**config.mk**
```make
export PLATFORM = ihp-sg13g2
export DESIGN_NAME = dmem_lsu
export DESIGN_NICKNAME = d
export VERILOG_FILES = /design/src/rtl/dmem_lsu_pkg.sv /design/src/rtl/dmem_lane_align.sv /design/src/rtl/dmem_lsu.sv
export SDC_FILE = /design/constraint.sdc
export NUM_CORES = 1
export LEC_CHECK = 0
export BUFFER_PORTS_ARGS = -buffer_cell sg13g2_buf_2
export CAP_MARGIN = 30
export CORE_ASPECT_RATIO = 0.9
export CORE_MARGIN = 24
export CORE_UTILIZATION = 52
export CTS_BUF_LIST = sg13g2_buf_8
export CTS_CLUSTER_SIZE = 8
export DETAILED_ROUTE_END_ITERATION = 10
export PLACE_DENSITY_LB_ADDON = 0.25
export SLEW_MARGIN = 25
export SYNTH_ARGS = -nofsm -noshare
export SYNTH_HDL_FRONTEND = slang
export SYNTH_SLANG_ARGS = --single-unit
```
**constraint.sdc**
```tcl
create_clock -name clk -period 1.4 [get_ports clk]
set_input_delay 0.14 -clock clk [delete_from_list [all_inputs] [get_ports clk]]
set_output_delay 0.14 -clock clk [all_outputs]
set_load 0.02 [all_outputs]
```
**src/rtl/dmem_lsu_pkg.sv**
```systemverilog
// rtl/dmem_lsu_pkg.sv - shared funct3 codes, FSM states and decode helpers for the load/store unit
package dmem_lsu_pkg;

  localparam int DATAWIDTH = 32;

  localparam logic [2:0] LSU_B  = 3'b000;
  localparam logic [2:0] LSU_H  = 3'b001;
  localparam logic [2:0] LSU_W  = 3'b010;
  localparam logic [2:0] LSU_BU = 3'b100;
  localparam logic [2:0] LSU_HU = 3'b101;

  typedef enum logic [1:0] {
    ST_IDLE      = 2'd0,
    ST_LOAD_WAIT = 2'd1,
    ST_RMW_MERGE = 2'd2
  } lsu_state_e;

  function automatic logic lsu_illegal(input logic we, input logic [2:0] f3);
    logic bad;
    case (f3)
      LSU_B, LSU_H, LSU_W: bad = 1'b0;
      LSU_BU, LSU_HU:      bad = we;
      default:             bad = 1'b1;
    endcase
    return bad;
  endfunction

  function automatic logic lsu_misaligned(input logic [2:0] f3, input logic [1:0] off);
    logic mis;
    case (f3)
      LSU_H, LSU_HU: mis = off[0];
      LSU_W:         mis = (off != 2'b00);
      default:       mis = 1'b0;
    endcase
    return mis;
  endfunction

endpackage

```
**src/rtl/dmem_lane_align.sv**
```systemverilog
// rtl/dmem_lane_align.sv - byte/half lane extraction with extension, and sub-word merge into a read word
module dmem_lane_align
  import dmem_lsu_pkg::*;
(
  input  logic [DATAWIDTH-1:0] dob,
  input  logic [DATAWIDTH-1:0] wdata,
  input  logic [2:0]           funct3,
  input  logic [1:0]           off,
  output logic [DATAWIDTH-1:0] rdata,
  output logic [DATAWIDTH-1:0] merged
);

  logic [7:0]  byte_sel;
  logic [15:0] half_sel;
  logic        unused_wdata_hi;

  assign unused_wdata_hi = ^wdata[31:16];

  always_comb begin
    byte_sel = dob[7:0];
    case (off)
      2'd0: byte_sel = dob[7:0];
      2'd1: byte_sel = dob[15:8];
      2'd2: byte_sel = dob[23:16];
      2'd3: byte_sel = dob[31:24];
      default: byte_sel = dob[7:0];
    endcase
    half_sel = off[1] ? dob[31:16] : dob[15:0];

    rdata = '0;
    case (funct3)
      LSU_B:   rdata = {{24{byte_sel[7]}}, byte_sel};
      LSU_BU:  rdata = {24'b0, byte_sel};
      LSU_H:   rdata = {{16{half_sel[15]}}, half_sel};
      LSU_HU:  rdata = {16'b0, half_sel};
      LSU_W:   rdata = dob;
      default: rdata = '0;
    endcase
  end

  // Only the low two funct3 bits set the access size for stores.
  always_comb begin
    merged = dob;
    if (funct3[1:0] == 2'b00) begin
      case (off)
        2'd0: merged[7:0]   = wdata[7:0];
        2'd1: merged[15:8]  = wdata[7:0];
        2'd2: merged[23:16] = wdata[7:0];
        2'd3: merged[31:24] = wdata[7:0];
        default: merged = dob;
      endcase
    end else if (funct3[1:0] == 2'b01) begin
      if (off[1]) merged[31:16] = wdata[15:0];
      else        merged[15:0]  = wdata[15:0];
    end
  end

endmodule

```
**src/rtl/dmem_lsu.sv**
```systemverilog
// rtl/dmem_lsu.sv - RV32I load/store unit in front of a word-wide dmem without byte enables
module dmem_lsu
  import dmem_lsu_pkg::*;
#(
  parameter int DMADDRWIDTH = 10
) (
  input  logic                   clk,
  input  logic                   rst_n,
  input  logic                   req_valid,
  output logic                   req_ready,
  input  logic                   req_we,
  input  logic [2:0]             req_funct3,
  input  logic [31:0]            req_addr,
  input  logic [DATAWIDTH-1:0]   req_wdata,
  output logic                   rsp_valid,
  output logic [DATAWIDTH-1:0]   rsp_rdata,
  output logic                   rsp_err,
  output logic                   dm_ena,
  output logic                   dm_wea,
  output logic [DMADDRWIDTH-1:0] dm_addra,
  output logic [DATAWIDTH-1:0]   dm_dia,
  output logic                   dm_enb,
  output logic [DMADDRWIDTH-1:0] dm_addrb,
  input  logic [DATAWIDTH-1:0]   dm_dob
);

  lsu_state_e             state_q, state_d;
  logic [2:0]             f3_q, f3_d;
  logic [1:0]             off_q, off_d;
  logic [DATAWIDTH-1:0]   wdata_q, wdata_d;
  logic [DMADDRWIDTH-1:0] waddr_q, waddr_d;
  logic                   rsp_valid_q, rsp_valid_d;
  logic                   rsp_err_q, rsp_err_d;
  logic [DATAWIDTH-1:0]   rsp_rdata_q, rsp_rdata_d;

  logic [DMADDRWIDTH-1:0] req_waddr;
  logic                   req_bad;
  logic                   ena_c, enb_c;
  logic [DMADDRWIDTH-1:0] addra_c;
  logic [DATAWIDTH-1:0]   dia_c;
  logic [DATAWIDTH-1:0]   align_rdata, align_merged;
  logic                   unused_addr_hi;

  assign req_waddr      = req_addr[DMADDRWIDTH+1:2];
  assign unused_addr_hi = ^req_addr[31:DMADDRWIDTH+2];
  assign req_bad        = lsu_illegal(req_we, req_funct3) || lsu_misaligned(req_funct3, req_addr[1:0]);

  // Fed from latched request fields: both LOAD_WAIT and RMW_MERGE work on the word read last cycle.
  dmem_lane_align u_align (
    .dob    (dm_dob),
    .wdata  (wdata_q),
    .funct3 (f3_q),
    .off    (off_q),
    .rdata  (align_rdata),
    .merged (align_merged)
  );

  always_comb begin
    state_d     = state_q;
    f3_d        = f3_q;
    off_d       = off_q;
    wdata_d     = wdata_q;
    waddr_d     = waddr_q;
    rsp_valid_d = 1'b0;
    rsp_err_d   = 1'b0;
    rsp_rdata_d = '0;
    ena_c       = 1'b0;
    enb_c       = 1'b0;
    addra_c     = waddr_q;
    dia_c       = align_merged;

    case (state_q)
      ST_IDLE: begin
        if (req_valid) begin
          if (req_bad) begin
            rsp_valid_d = 1'b1;
            rsp_err_d   = 1'b1;
          end else if (req_we && req_funct3 == LSU_W) begin
            ena_c       = 1'b1;
            addra_c     = req_waddr;
            dia_c       = req_wdata;
            rsp_valid_d = 1'b1;
          end else begin
            enb_c   = 1'b1;
            f3_d    = req_funct3;
            off_d   = req_addr[1:0];
            waddr_d = req_waddr;
            if (req_we) begin
              wdata_d = req_wdata;
              state_d = ST_RMW_MERGE;
            end else begin
              state_d = ST_LOAD_WAIT;
            end
          end
        end
      end
      ST_LOAD_WAIT: begin
        rsp_valid_d = 1'b1;
        rsp_rdata_d = align_rdata;
        state_d     = ST_IDLE;
      end
      ST_RMW_MERGE: begin
        ena_c       = 1'b1;
        rsp_valid_d = 1'b1;
        state_d     = ST_IDLE;
      end
      default: state_d = ST_IDLE;
    endcase
  end

  always_ff @(posedge clk or negedge rst_n) begin
    if (!rst_n) begin
      state_q     <= ST_IDLE;
      f3_q        <= '0;
      off_q       <= '0;
      wdata_q     <= '0;
      waddr_q     <= '0;
      rsp_valid_q <= 1'b0;
      rsp_err_q   <= 1'b0;
      rsp_rdata_q <= '0;
    end else begin
      state_q     <= state_d;
      f3_q        <= f3_d;
      off_q       <= off_d;
      wdata_q     <= wdata_d;
      waddr_q     <= waddr_d;
      rsp_valid_q <= rsp_valid_d;
      rsp_err_q   <= rsp_err_d;
      rsp_rdata_q <= rsp_rdata_d;
    end
  end

  // Gating with rst_n keeps an in-flight merge from writing while reset is held.
  assign dm_ena    = ena_c & rst_n;
  assign dm_wea    = ena_c & rst_n;
  assign dm_enb    = enb_c & rst_n;
  assign dm_addra  = addra_c;
  assign dm_dia    = dia_c;
  assign dm_addrb  = req_waddr;
  assign req_ready = (state_q == ST_IDLE);
  assign rsp_valid = rsp_valid_q;
  assign rsp_err   = rsp_err_q;
  assign rsp_rdata = rsp_rdata_q;

endmodule
```
# After elaboration in Yosys (flattened, before gate mapping)
# Index checks and enable logic that the tools add are counted.
# totals
out_inout_bits	90
input_bits	103
register_bits	67
elab_cells	85
# op_classes
reduce_logical	15
bitwise	4
n_mux	41
eq_ne	17
# ops
cell	n
$mux W32	7
$pmux W32 S5	1
$mux W16	3
$mux W10	4
$mux W8	4
$pmux W8 S4	1
$eq A3 B3 Y1 const B	4
$mux W1	12
$mux W2	5
$pmux W1 S2	4
$eq A2 B1 Y1 const B	3
$eq A2 B2 Y1 const B	3
$eq A3 B1 Y1 const B	2
$eq A3 B2 Y1 const B	2
$logic_not A2 Y1	3
$logic_not A3 Y1	2
$ne A2 B2 Y1 const B	3
$reduce_or A2 Y1	3
$reduce_and A5 Y1	1
$reduce_and A4 Y1	1
$reduce_and A3 Y1	1
$reduce_or A3 Y1	1
$and A1 B1 Y1	2
$not A1 Y1	2
other kinds (3)	3

# Logic depth before layout (Yosys ltp)
# Gate-level depths: netlist (run 1).
# logic_depth
word_depth	8
depth_mapped	7
ltp_nobuf	4

# Modules after synthesis
# From an unflattened synthesis (run 1), not the netlist that was laid out.
# unflattened
hier_cells	463
hier_area_um2	8900.3
# modules_own_cells
mod	seq_area_each_um2	area_each_um2	n_inst	cells_per_inst
dmem_lsu	4066.1	6542.7	1	253
dmem_lane_align	0.0	2357.5	1	210

# Worst setup path after synthesis (run 1)
# Ideal clock, no wire load.
# synth_timing
kind	register to output
start	reg state_q[0]
end	out dm_wea
n_path_buf	3
slack_ns	0.236
t_required_ns	1.260
stages_incl_launch_ff	7
arrival_ns	1.024
cell_sequence	dfrbpq_1 > nor2_2 > nand4_1 > buf_4 > buf_8 > a21oi_1 > buf_1
# synth_between
elab_chain_cells	3
word_cells_on_any_way	4
cone_classes	eq/ne: 1; mux: 1; bitwise: 1; reduce/logical: 1
# synth_rtl
item	line_no	rtl
from (decl)	dmem_lsu.sv:27	lsu_state_e state_q, state_d;
from (signal assigned)	dmem_lsu.sv:122	state_q <= state_d;
$logic_not A2 Y1	-	
net req_ready	dmem_lsu.sv:10	output logic req_ready,
$pmux W1 S2	dmem_lsu.sv:72	case (state_q)
$and A1 B1 Y1	dmem_lsu.sv:135	assign dm_wea = ena_c & rst_n;
to (decl)	dmem_lsu.sv:19	output logic dm_wea,
# The timed path passes the listed nets, and every way through them passes these cells.

# Worst setup path in the final report (run 1)
# layout_timing
start	reg off_q[0]
end	out dm_dia[24]
# layout_between
elab_chain_cells	7
# layout_rtl
item	line_no	rtl
from (decl)	dmem_lsu.sv:29	logic [1:0] off_q, off_d;
from (signal assigned)	dmem_lsu.sv:115	off_q <= '0;
from (signal assigned)	dmem_lsu.sv:124	off_q <= off_d;
$eq A2 B2 Y1 *	dmem_lane_align.sv:45	case (off)
$mux W8 *	dmem_lane_align.sv:45	
$mux W32 *	dmem_lane_align.sv:44	if (funct3[1:0] == 2'b00) begin
$mux W32	dmem_lsu.sv:78	end else if (req_we && req_funct3 == LSU_W) begin
$mux W32	dmem_lsu.sv:75	if (req_bad) begin
$mux W32	dmem_lsu.sv:74	if (req_valid) begin
$mux W32 *	dmem_lsu.sv:72	
to (decl)	dmem_lsu.sv:21	output logic [DATAWIDTH-1:0] dm_dia,
# Mark *: on every way between the ends. The rest lies on a longest branch, timed or not.

==> impl_metrics.json, run 1 <==
{
  "finalNetCount": 739,
  "h-tree-depth": 4,
  "grt_usage": 0.0915,
  "tns_ps": 0,
  "first_global_vias": 4026,
  "grt_antenna_before_repair": 0,
  "synth.cell_area_mm2": 0.00785,
  "drc": 0,
  "path_clk_slew_ps": 30,
  "relSlewSlack": 0.888,
  "grt_max_degree": 17,
  "power_density_mw_per_mm2": 693,
  "maxSlewViolCount": 0,
  "finalCriticalPeriod_ps": 1400,
  "max_freq_mhz": 714,
  "synth.distinct_cells": 32,
  "cts_sinks": 67,
  "arrival_ps": 1260,
  "yosysTopAreaCell": "dfrbpq_1",
  "rows": 30,
  "ys_ff_latch": 67,
  "fp.dieH_um": 165,
  "cts_buffers": 17,
  "worst_slew_pin_slew_ps": 282,
  "avgRoutedWirePerCell_um": 31.6,
  "io_buffers": 172,
  "maxCapViolCount": 0,
  "yosysSeqAreaShare": 0.418,
  "cp.required_ps": 1260,
  "final.setup_skew_ps": 3.52,
  "hp-class": "primary input to flop",
  "dieWidth_um": 177,
  "total_power_w": 0.00701,
  "min-delay-start": "req_we",
  "start_util": 0.536,
  "synth_warnings": 1,
  "rsz0062_at_grt": "yes",
  "syn_area_per_cell_um2": 18.9,
  "ir_worst_vdd_v": 0.00979,
  "drv_fanout": 1,
  "ioPinCount": 193,
  "cts_tree": "built",
  "fin_crit_sh": 1.00,
  "whs_ps": 77.4,
  "die_area_mm2": 0.0292,
  "crit_type": "flop to output port",
  "synth_area_leaders": "dfrbpq_1 (42%), mux2_1 (25%), mux4_1 (3.4%)",
  "dr.first_iter.drc_count": 190,
  "setup_viol": 0,
  "vias": 3868,
  "fillCellCount": 695,
  "area_delta_synth_final_pct": 28.9,
  "antenna_cells": 0,
  "hold_violations": 0,
  "postCtsHoldBufs": 0,
  "synth_top_area_frac": 0.418,
  "hold_path_end": "state_q[0]$_DFFE_PN0P_",
  "r2r_slack_ps": 130,
  "cts.root.buffer_cell": "buf_8",
  "timing.rr.start": "f3_q[1]$_DFFE_PN0P_",
  "timing.rr.end": "rsp_rdata[20]$_DFF_PN0_",
  "multi_input_area_mm2": 0.00383,
  "synth_nets": 519,
  "yosys_most_used_dff": "dfrbpq_1",
  "taps": 0,
  "grt_pass1_wl_um": 29200,
  "gp_congestion": 0.566,
  "status": "finished with violations",
  "dpl.hpwl_um": 16600,
  "via_per_inst": 5.98,
  "start_kind": "flop",
  "min_path_cells": 2,
  "violations": "fanout limit",
  "firstDrtPassIters": 5,
  "drtAntennaViolNets": 0,
  "reg2regPathDepth": 7,
  "overflow": 0,
  "drive_above_1_share": 0.383,
  "leakagePower_nw": 361,
  "clock_latency_ps": 220,
  "ctsLongestPathBuffers": 2,
  "routed_wl_um": 20500,
  "cp_max_fo": 5,
  "endpoint_kind": "output port",
  "netlist_instances": 416,
  "core_area_mm2": 0.0146,
  "register_area_mm2": 0.00329
}
[flip-flops by register name (all words and copies together), names as in the netlist]
name	flops
f3_q	3
state_q	2
waddr_q	10
rsp_err	1
wdata_q	16
rsp_rdata	32
rsp_valid	1
off_q	2
[where the power goes]
| group | internal (W) | switching (W) |
|---|---|---|
| Clock | 0.000910 | 0.000564 |
| Sequential | 0.00298 | 0.000174 |
| Combinational | 0.00126 | 0.00111 |
| Total | 0.00515 | 0.00185 |
[through the flow]
stage / area [um2] / utilization / setup WS (ps) / cells
after global placement: 9300 / 0.635 / 123 / 599
after CTS: 9850 / 0.673 / 0.0833 / 632
final: 10100 / 0.691 / 0.101 / 647
after detailed placement: 9300 / 0.635 / 64.3 / 599
after floorplan: 7850 / - / 236 / 416
after global routing: 10100 / 0.691 / -67.0 / 647
[kinds of logic after synthesis]
| group | after synthesis | synth area share |
|---|---|---|
| muxes | 114 | 0.281 |
| buffers and inverters | 72 | 0.0962 |
| AOI/OAI and AO/OA | 75 | 0.103 |
| and+or+nand+nor | 88 | 0.102 |
| DFF | 67 | 0.418 |
[cell type report]
type                       instances  area share
inverter                          26      0.0142
timing repair buffer             247       0.235
sequential                        67       0.325
multi-input combinational        277       0.378
clock buffer                      17      0.0396
clock inverter                    13     0.00699
[worst max path at each step]
stage	from	end	slack [ps]
3_3_place_gp	req_funct3[0]	dm_addra[3]	120
6_report	off_q[0]$_DFFE_PN0P_	dm_dia[24]	0.1
4_1_cts	f3_q[0]$_DFFE_PN0P_	dm_dia[24]	0.08
5_1_grt	off_q[0]$_DFFE_PN0P_	dm_dia[4]	-70
2_1_floorplan	state_q[0]$_DFFE_PN0P_	dm_wea	240
3_5_place_dp	f3_q[0]$_DFFE_PN0P_	dm_dia[12]	60
[synthesized netlist by cell type (all sizes together) (3+ instances only)]
library cell    n
mux2          107
dfrbpq         67
buf            46
a21oi          36
nand2          28
inv            26
a22oi          18
nand2b         18
o21ai          14
nor2            9
nor3            8
a221oi          7
mux4            7
and2            6
nand3           6
nor2b           6
and3            3
[layout by cell type, fill, tap and decap left out, types with 8 or more instances in the layout]
cell and n:
nand2b_1 18, a21oi_2 10, buf_2 180, mux2_1 107
nand2_1 28, buf_1 47, inv_1 38, a22oi_1 18
nor2_1 8, a21oi_1 26, dfrbpq_1 61, o21ai_1 14
buf_8 30
[routing by layer]
metal	vias to the layer above	wire, um	global-route usage
Metal1	1976	-	-
Metal2	1771	10800	0.228
Metal3	119	8900	0.144
Metal4	2	802	0.00442
Metal5	-	4	0
[critical path, stage by stage (launching register included)]
cell and delay [ps]:
dfrbpq_2 200, nor2b_2 210, buf_8 130, nand3_1 90
a221oi_1 230, a21oi_1 70, buf_2 110
[repair_timing]
item / in CTS / in global routing
gates resized for setup: 14 / 26
setup endpoints to repair: 37 / 43
pin swaps: 3 / 12
setup buffers: 3 / 16
cloned: 0 / 0
Note: power is estimated with default switching activity, not from simulation.
==> run 2: changes to the inputs <==
--- a/config.mk
+++ b/config.mk
@@ -5,11 +5,12 @@
 export SDC_FILE = /design/constraint.sdc
 export NUM_CORES = 1
 export LEC_CHECK = 0
+export ABC_AREA = 1
 export BUFFER_PORTS_ARGS = -buffer_cell sg13g2_buf_2
 export CAP_MARGIN = 30
 export CORE_ASPECT_RATIO = 0.9
 export CORE_MARGIN = 24
-export CORE_UTILIZATION = 52
+export CORE_UTILIZATION = 53
 export CTS_BUF_LIST = sg13g2_buf_8
 export CTS_CLUSTER_SIZE = 8
 export DETAILED_ROUTE_END_ITERATION = 10
==> run 2 against run 1 <==
The flow finishes with violations (fanout limit, setup timing). Sequential cell count is the same. Via count up 59%. Worst setup slack lost 58 ps. Clock skew grew 3.3 ps. Design area increased by 22%. Clock power is 4% higher. Critical path type unchanged. Critical endpoint is now dm_dia[8]. Largest cell class unchanged.
==> impl_metrics.json, run 2 <==
{
  "register_area_mm2": 0.00329,
  "firstDrtPassIters": 5,
  "routed_wl_um": 27500,
  "synth_commonest_cells": "nand2_1 (149), a21oi_1 (118), nor2_1 (76)",
  "crit_type": "flop to output port",
  "finalInstanceArea_mm2": 0.0123,
  "slowest_stage": "dfrbpq_2",
  "drv_fanout": 1,
  "final_cell_mix": "buf_2 (185), nand2_1 (143), inv_1 (85), buf_1 (81), a21oi_1 (79)",
  "maxSlewViolCount": 0,
  "area_delta_synth_final_pct": 40.4,
  "dr.first_iter.drc_count": 698,
  "grt_max_degree": 17,
  "avgRoutedWirePerCell_um": 27.6,
  "critPathMostFrequentCell": "buf_8",
  "vias": 6159,
  "tns_ps": -823,
  "crit_buf_inv": 5,
  "wl_metal2_um": 13400,
  "routed-wl-metal3_um": 11700,
  "rows": 31,
  "h-tree-depth": 4,
  "final.setup_skew_ps": 6.79,
  "fin_crit_sh": 1.04,
  "synth.cell_area_mm2": 0.00876,
  "cts_tree": "built",
  "first_global_vias": 5677,
  "synth_nets": 821,
  "maxCapViolCount": 0,
  "synth_area_leaders": "dfrbpq_1 (37%), nand2_1 (12%), a21oi_1 (12%)",
  "dpl.hpwl_um": 20800,
  "grt_antenna_before_repair": 0,
  "synth_most_common_cell": "nand2_1",
  "die_area_mm2": 0.0312,
  "drive_above_1_share": 0.365,
  "cp.required_ps": 1260,
  "netlist_instances": 718,
  "path_cells": "nor2_2, buf_1, nand2_2, nor2_2, nand2_2, buf_8, buf_8, buf_8, nor2_2, a21oi_2, buf_8",
  "relSlewSlack": 0.881,
  "worst_slew_pin_slew_ps": 297,
  "drtAntennaViolNets": 0,
  "ioPinCount": 193,
  "hp-class": "primary input to flop",
  "core_area_mm2": 0.0159,
  "total_power_w": 0.00741,
  "max_stage_delay_ps": 190,
  "taps": 0,
  "io_buffers": 172,
  "cp_max_fo": 8,
  "finalNetCount": 1088,
  "finalWorstSetupSlack_ps": -57.4,
  "synth_warnings": 1,
  "postCtsHoldBufs": 0,
  "endpoint_kind": "output port",
  "syn_area_per_cell_um2": 12.2,
  "ir_worst_vdd_v": 0.0133,
  "fillCellCount": 685,
  "grt_usage": 0.109,
  "gp_congestion": 0.545,
  "arrival_ps": 1320,
  "cts.root.buffer_cell": "buf_8",
  "overflow": 0,
  "fp.dieH_um": 170,
  "route.metal4.wl_um": 2360,
  "path_clk_slew_ps": 40,
  "rsz0062_at_grt": "yes",
  "via_per_inst": 6.18,
  "final_common_cell": "buf_2",
  "violations": "fanout limit, setup timing",
  "multi_input_area_mm2": 0.00483,
  "start_util": 0.552,
  "status": "finished with violations",
  "hold_violations": 0,
  "start_kind": "flop",
  "critical_path.top_delay_family": "buffers and inverters",
  "grt_pass1_wl_um": 38200,
  "antenna_cells": 0,
  "leakagePower_nw": 328,
  "placed_cell_area_mm2": 0.0106,
  "ys_ff_latch": 67,
  "yosysSeqAreaShare": 0.375,
  "largest_register_ffs": 32,
  "max_freq_mhz": 686,
  "cts_sinks": 67,
  "drc": 0,
  "clock_latency_ps": 230,
  "power_density_mw_per_mm2": 602,
  "yosys_most_used_dff": "dfrbpq_1",
  "dieWidth_um": 183,
  "yosysTopAreaCell": "dfrbpq_1",
  "ctsLongestPathBuffers": 2,
  "synth_top_area_frac": 0.375,
  "cts_buffers": 17,
  "synth.distinct_cells": 25,
  "finalCriticalPeriod_ps": 1460,
  "setup_viol": 33
}
-- run 2: cell types whose count changed after synthesis, sizes merged, moves of 16 or more --
cell,delta
a21oi,+82
inv,+52
mux2,-107
nand2,+123
nand2b,-16
nor2,+70
nor2b,+26
o21ai,+29
-- run 2: worst paths after layout --
| kind | startpoint | endpoint | slack [ps] | cells past startpoint |
|---|---|---|---|---|
| worst max register to register | state_q[0]$_DFFE_PN0P_ | wdata_q[11]$_DFFE_PN0P_ | 80 | 9 |
| min in group asynchronous | rst_n | f3_q[2]$_DFFE_PN0P_ | 150 | 1 |
| worst max-delay path | state_q[0]$_DFFE_PN0P_ | dm_dia[8] | -60 | 11 |
| worst min-delay path | req_wdata[12] | wdata_q[12]$_DFFE_PN0P_ | 100 | 3 |
| max in group asynchronous | rst_n | waddr_q[1]$_DFFE_PN0P_ | 790 | 3 |
| worst min register to register | waddr_q[3]$_DFFE_PN0P_ | waddr_q[3]$_DFFE_PN0P_ | 290 | 2 |
-- run 2: cell type report --
cell class                 count  share of cell area
sequential                    67               0.268
timing repair buffer         309               0.264
clock buffer                  17              0.0326
clock inverter                13             0.00575
inverter                      78              0.0369
multi-input combinational    512               0.393
-- run 2: worst register-to-register path, stage delays in order (launching register included) --
cell and delay [ps]:
dfrbpq_2 190, nor2_2 80, buf_1 90, nand2_2 60, buf_1 80, nor2b_1 160, nand3_1 260, buf_2 180
nand2_1 50, nand2_1 60
-- run 2: power breakdown --
| part | internal, W | switching, W |
|---|---|---|
| Sequential | 0.00289 | 0.000106 |
| Combinational | 0.00122 | 0.00166 |
| Clock | 0.000911 | 0.000622 |
| Total | 0.00501 | 0.00239 |
-- run 2: metrics by stage --
stage          utilization  std cells  hold WS [ps]  setup slack (ps)
5_1_grt              0.775        996          88.3              -147
3_5_place_dp         0.671        932           287              28.0
6_report             0.775        996          99.4             -57.4
4_1_cts              0.719        978          86.3             -11.4
2_1_floorplan            -        718           237              11.1
3_3_place_gp         0.671        932           278               142
-- run 2: per-layer routing --
metal / vias to the layer above / track usage / part of all wire
Metal3: 417 / 0.166 / 0.42
Metal5: - / 0 / 0.0026
Metal4: 11 / 0.00290 / 0.086
Metal2: 2795 / 0.280 / 0.49
Metal1: 2936 / - / -
-- run 2: kinds of logic after synthesis --
family / count (synthesis) / share of synthesized area
buffers and inverters: 139 / 0.115
and+or+nand+nor: 321 / 0.305
DFF: 67 / 0.375
AOI/OAI and AO/OA: 191 / 0.205
-- run 2: timing repair --
| item | 4_1_cts | 5_1_grt |
|---|---|---|
| setup endpoints to repair | 44 | 44 |
| resized for setup | 47 | 116 |
| pin swaps | 8 | 25 |
| setup buffers | 16 | 24 |
==> run 3: changes to the inputs <==
--- a/config.mk
+++ b/config.mk
@@ -8,9 +8,11 @@
 export ABC_AREA = 1
 export BUFFER_PORTS_ARGS = -buffer_cell sg13g2_buf_2
 export CAP_MARGIN = 30
+export CELL_PAD_IN_SITES_DETAIL_PLACEMENT = 0
+export CELL_PAD_IN_SITES_GLOBAL_PLACEMENT = 1
 export CORE_ASPECT_RATIO = 0.9
 export CORE_MARGIN = 24
-export CORE_UTILIZATION = 53
+export CORE_UTILIZATION = 39
 export CTS_BUF_LIST = sg13g2_buf_8
 export CTS_CLUSTER_SIZE = 8
 export DETAILED_ROUTE_END_ITERATION = 10
@@ -19,3 +21,4 @@
 export SYNTH_ARGS = -nofsm -noshare
 export SYNTH_HDL_FRONTEND = slang
 export SYNTH_SLANG_ARGS = --single-unit
+export TNS_END_PERCENT = 10
==> run 3 against run 2 <==
The flow still finishes with violations (fanout limit, setup timing). Hold slack better by 4.0 ps. Largest cell class unchanged. Die area up 26%. Sequential share of layout area up 0.72 points. Worst setup slack better by 49 ps. Final cell count down 2.4%. Critical path depth down 2. Clock skew down 2.2 ps. Via count down 9.1%. Sequential cell count unchanged. Fmax up 3.5%. Non-clock buffer count down 24.
==> impl_metrics.json, run 3 (synthesis gave the netlist of run 2 again) <==
{
  "status": "finished with violations",
  "violations": "fanout limit, setup timing",
  "antenna_cells": 0,
  "h-tree-depth": 4,
  "switching_share": 0.313,
  "internal_power_w": 0.00494,
  "crit_type": "flop to output port",
  "grt_antenna_before_repair": 0,
  "hp-class": "primary input to flop",
  "dieWidth_um": 206,
  "vias": 5597,
  "drive_above_1_share": 0.336,
  "start_util": 0.407,
  "drv_fanout": 1,
  "setup_viol": 1,
  "postCtsHoldBufs": 0,
  "slowest_stage": "dfrbpq_2",
  "fin_crit_sh": 1.01,
  "cts_buffers": 17,
  "rsz0062_at_grt": "yes",
  "drc": 0,
  "final_core_util": 0.557,
  "path_clk_slew_ps": 30,
  "overflow": 0,
  "finalWorstSetupSlack_ps": -8.32,
  "first_global_vias": 5654,
  "grt_max_degree": 17,
  "switching_power_w": 0.00225,
  "route.metal4.wl_um": 989,
  "combPwrFrac": 0.375,
  "cp.required_ps": 1260,
  "dpl.hpwl_um": 22000,
  "routed-wl-metal3_um": 12500,
  "seqPwrFrac": 0.416,
  "drtAntennaViolNets": 0,
  "avgRoutedWirePerCell_um": 27.7,
  "largest_register_ffs": 32,
  "finalCriticalPeriod_ps": 1410,
  "finalInstanceArea_mm2": 0.0120,
  "grt_usage": 0.0867,
  "critPathMostFrequentCell": "nor2_2",
  "ir_worst_vdd_v": 0.0163,
  "start_kind": "flop",
  "post-place-ws_ps": 71.0,
  "grt_pass1_wl_um": 38000,
  "endpoint_kind": "output port",
  "routed_wl_um": 27000,
  "worst_slew_pin_slew_ps": 234,
  "arrival_ps": 1270,
  "cp_max_fo": 8,
  "wl_metal2_um": 13400,
  "rows": 36,
  "die_area_mm2": 0.0392,
  "cts_tree": "built",
  "firstDrtPassIters": 5,
  "total_power_w": 0.00719,
  "cts_sinks": 67,
  "max_freq_mhz": 710,
  "finalNetCount": 1064,
  "maxCapViolCount": 0,
  "area_delta_synth_final_pct": 36.7,
  "placed_cell_area_mm2": 0.0106,
  "final.setup_skew_ps": 4.61,
  "power_density_mw_per_mm2": 601,
  "hold_violations": 0,
  "ioPinCount": 193,
  "path_cells": "nor2_2, nand2_2, nor2_2, nand2_2, buf_8, buf_16, nor2_2, a21oi_2, buf_8",
  "max_stage_delay_ps": 190,
  "gp_congestion": 0.570,
  "leakagePower_nw": 663,
  "final_common_cell": "buf_2",
  "relSlewSlack": 0.907,
  "maxSlewViolCount": 0,
  "io_buffers": 172,
  "fp.dieH_um": 190,
  "taps": 0,
  "dr.first_iter.drc_count": 288,
  "via_per_inst": 5.76,
  "pwr-share-clk": 0.209,
  "final_cell_mix": "buf_2 (176), nand2_1 (144), a21oi_1 (91), inv_1 (85), buf_1 (67)",
  "fillCellCount": 1303,
  "ctsLongestPathBuffers": 2,
  "clock_latency_ps": 230,
  "cts.root.buffer_cell": "buf_8",
  "core_area_mm2": 0.0215
}
==> run 3: cell count changes in the layout (fill, tap and decap cells not counted), moves of 8 or more <==
cell / before / now
buf_1: 81 / 67
a21oi_1: 79 / 91
a21oi_2: 39 / 27
buf_2: 185 / 176
nor2b_1: 13 / 22
nor2b_2: 19 / 10
buf_8: 50 / 42
==> run 3: what timing repair did <==
action                     4_1_cts  5_1_grt
setup buffers                    3       11
gates resized for setup         24      103
pin swaps                        4       10
setup endpoints to repair       44       44
==> run 3: layout make-up <==
type                       instances  area (um2)  area share
multi-input combinational        512        4710       0.394
clock inverter                    13        70.8     0.00591
timing repair buffer             285        3040       0.254
inverter                          78         450      0.0376
sequential                        67        3290       0.275
clock buffer                      17         401      0.0335
==> run 3: path summary, 6_finish.rpt <==
path                                          from  slack [ps]  cells after the start                       to
max                         state_q[1]$_DFFE_PN0P_          -8                      9               dm_dia[30]
min                                   req_wdata[5]         100                      3   wdata_q[5]$_DFFE_PN0P_
max reg2reg                    f3_q[1]$_DFFE_PN0P_          60                      6  rsp_rdata[15]$_DFF_PN0_
min reg2reg                wdata_q[10]$_DFFE_PN0P_         290                      2  wdata_q[10]$_DFFE_PN0P_
max in group asynchronous                    rst_n         760                      3      f3_q[2]$_DFFE_PN0P_
min in group asynchronous                    rst_n         210                      1  rsp_rdata[20]$_DFF_PN0_
==> run 3: power groups by stage <==
stage	registers [W]	clock network [W]	logic (W)
after floorplan	0.00298	0	0.00144
after global placement	0.00300	0	0.00229
after detailed placement	0.00300	0	0.00232
after CTS	0.00299	0.00153	0.00237
after global routing	0.00301	0.00164	0.00293
final	0.00299	0.00150	0.00270
==> run 3: stage by stage <==
stage / instances / setup TNS (ps) / hold WS (ps)
global placement: 928 / 0 / 278
global route: 972 / -2470 / 89.9
detailed placement: 928 / 0 / 280
finish: 972 / -8.32 / 103
CTS: 961 / -130 / 76.7
floorplan: 718 / 0 / 237
==> run 3: routing by layer <==
metal | part of all wire | global-route usage | vias up
Metal4 | 0.037 | 0.00247 | 2
Metal5 | 0.0014 | 0 | -
Metal3 | 0.46 | 0.150 | 160
Metal2 | 0.50 | 0.200 | 2544
Metal1 | - | - | 2891
==> run 3: worst max-delay path: cells and delay by family, from the launching register on <==
family / cells / cell delay [ps]
AOI/OAI and AO/OA: 1 / 60
buffers and inverters: 3 / 340
DFF: 1 / 190
and+or+nand+nor: 5 / 460
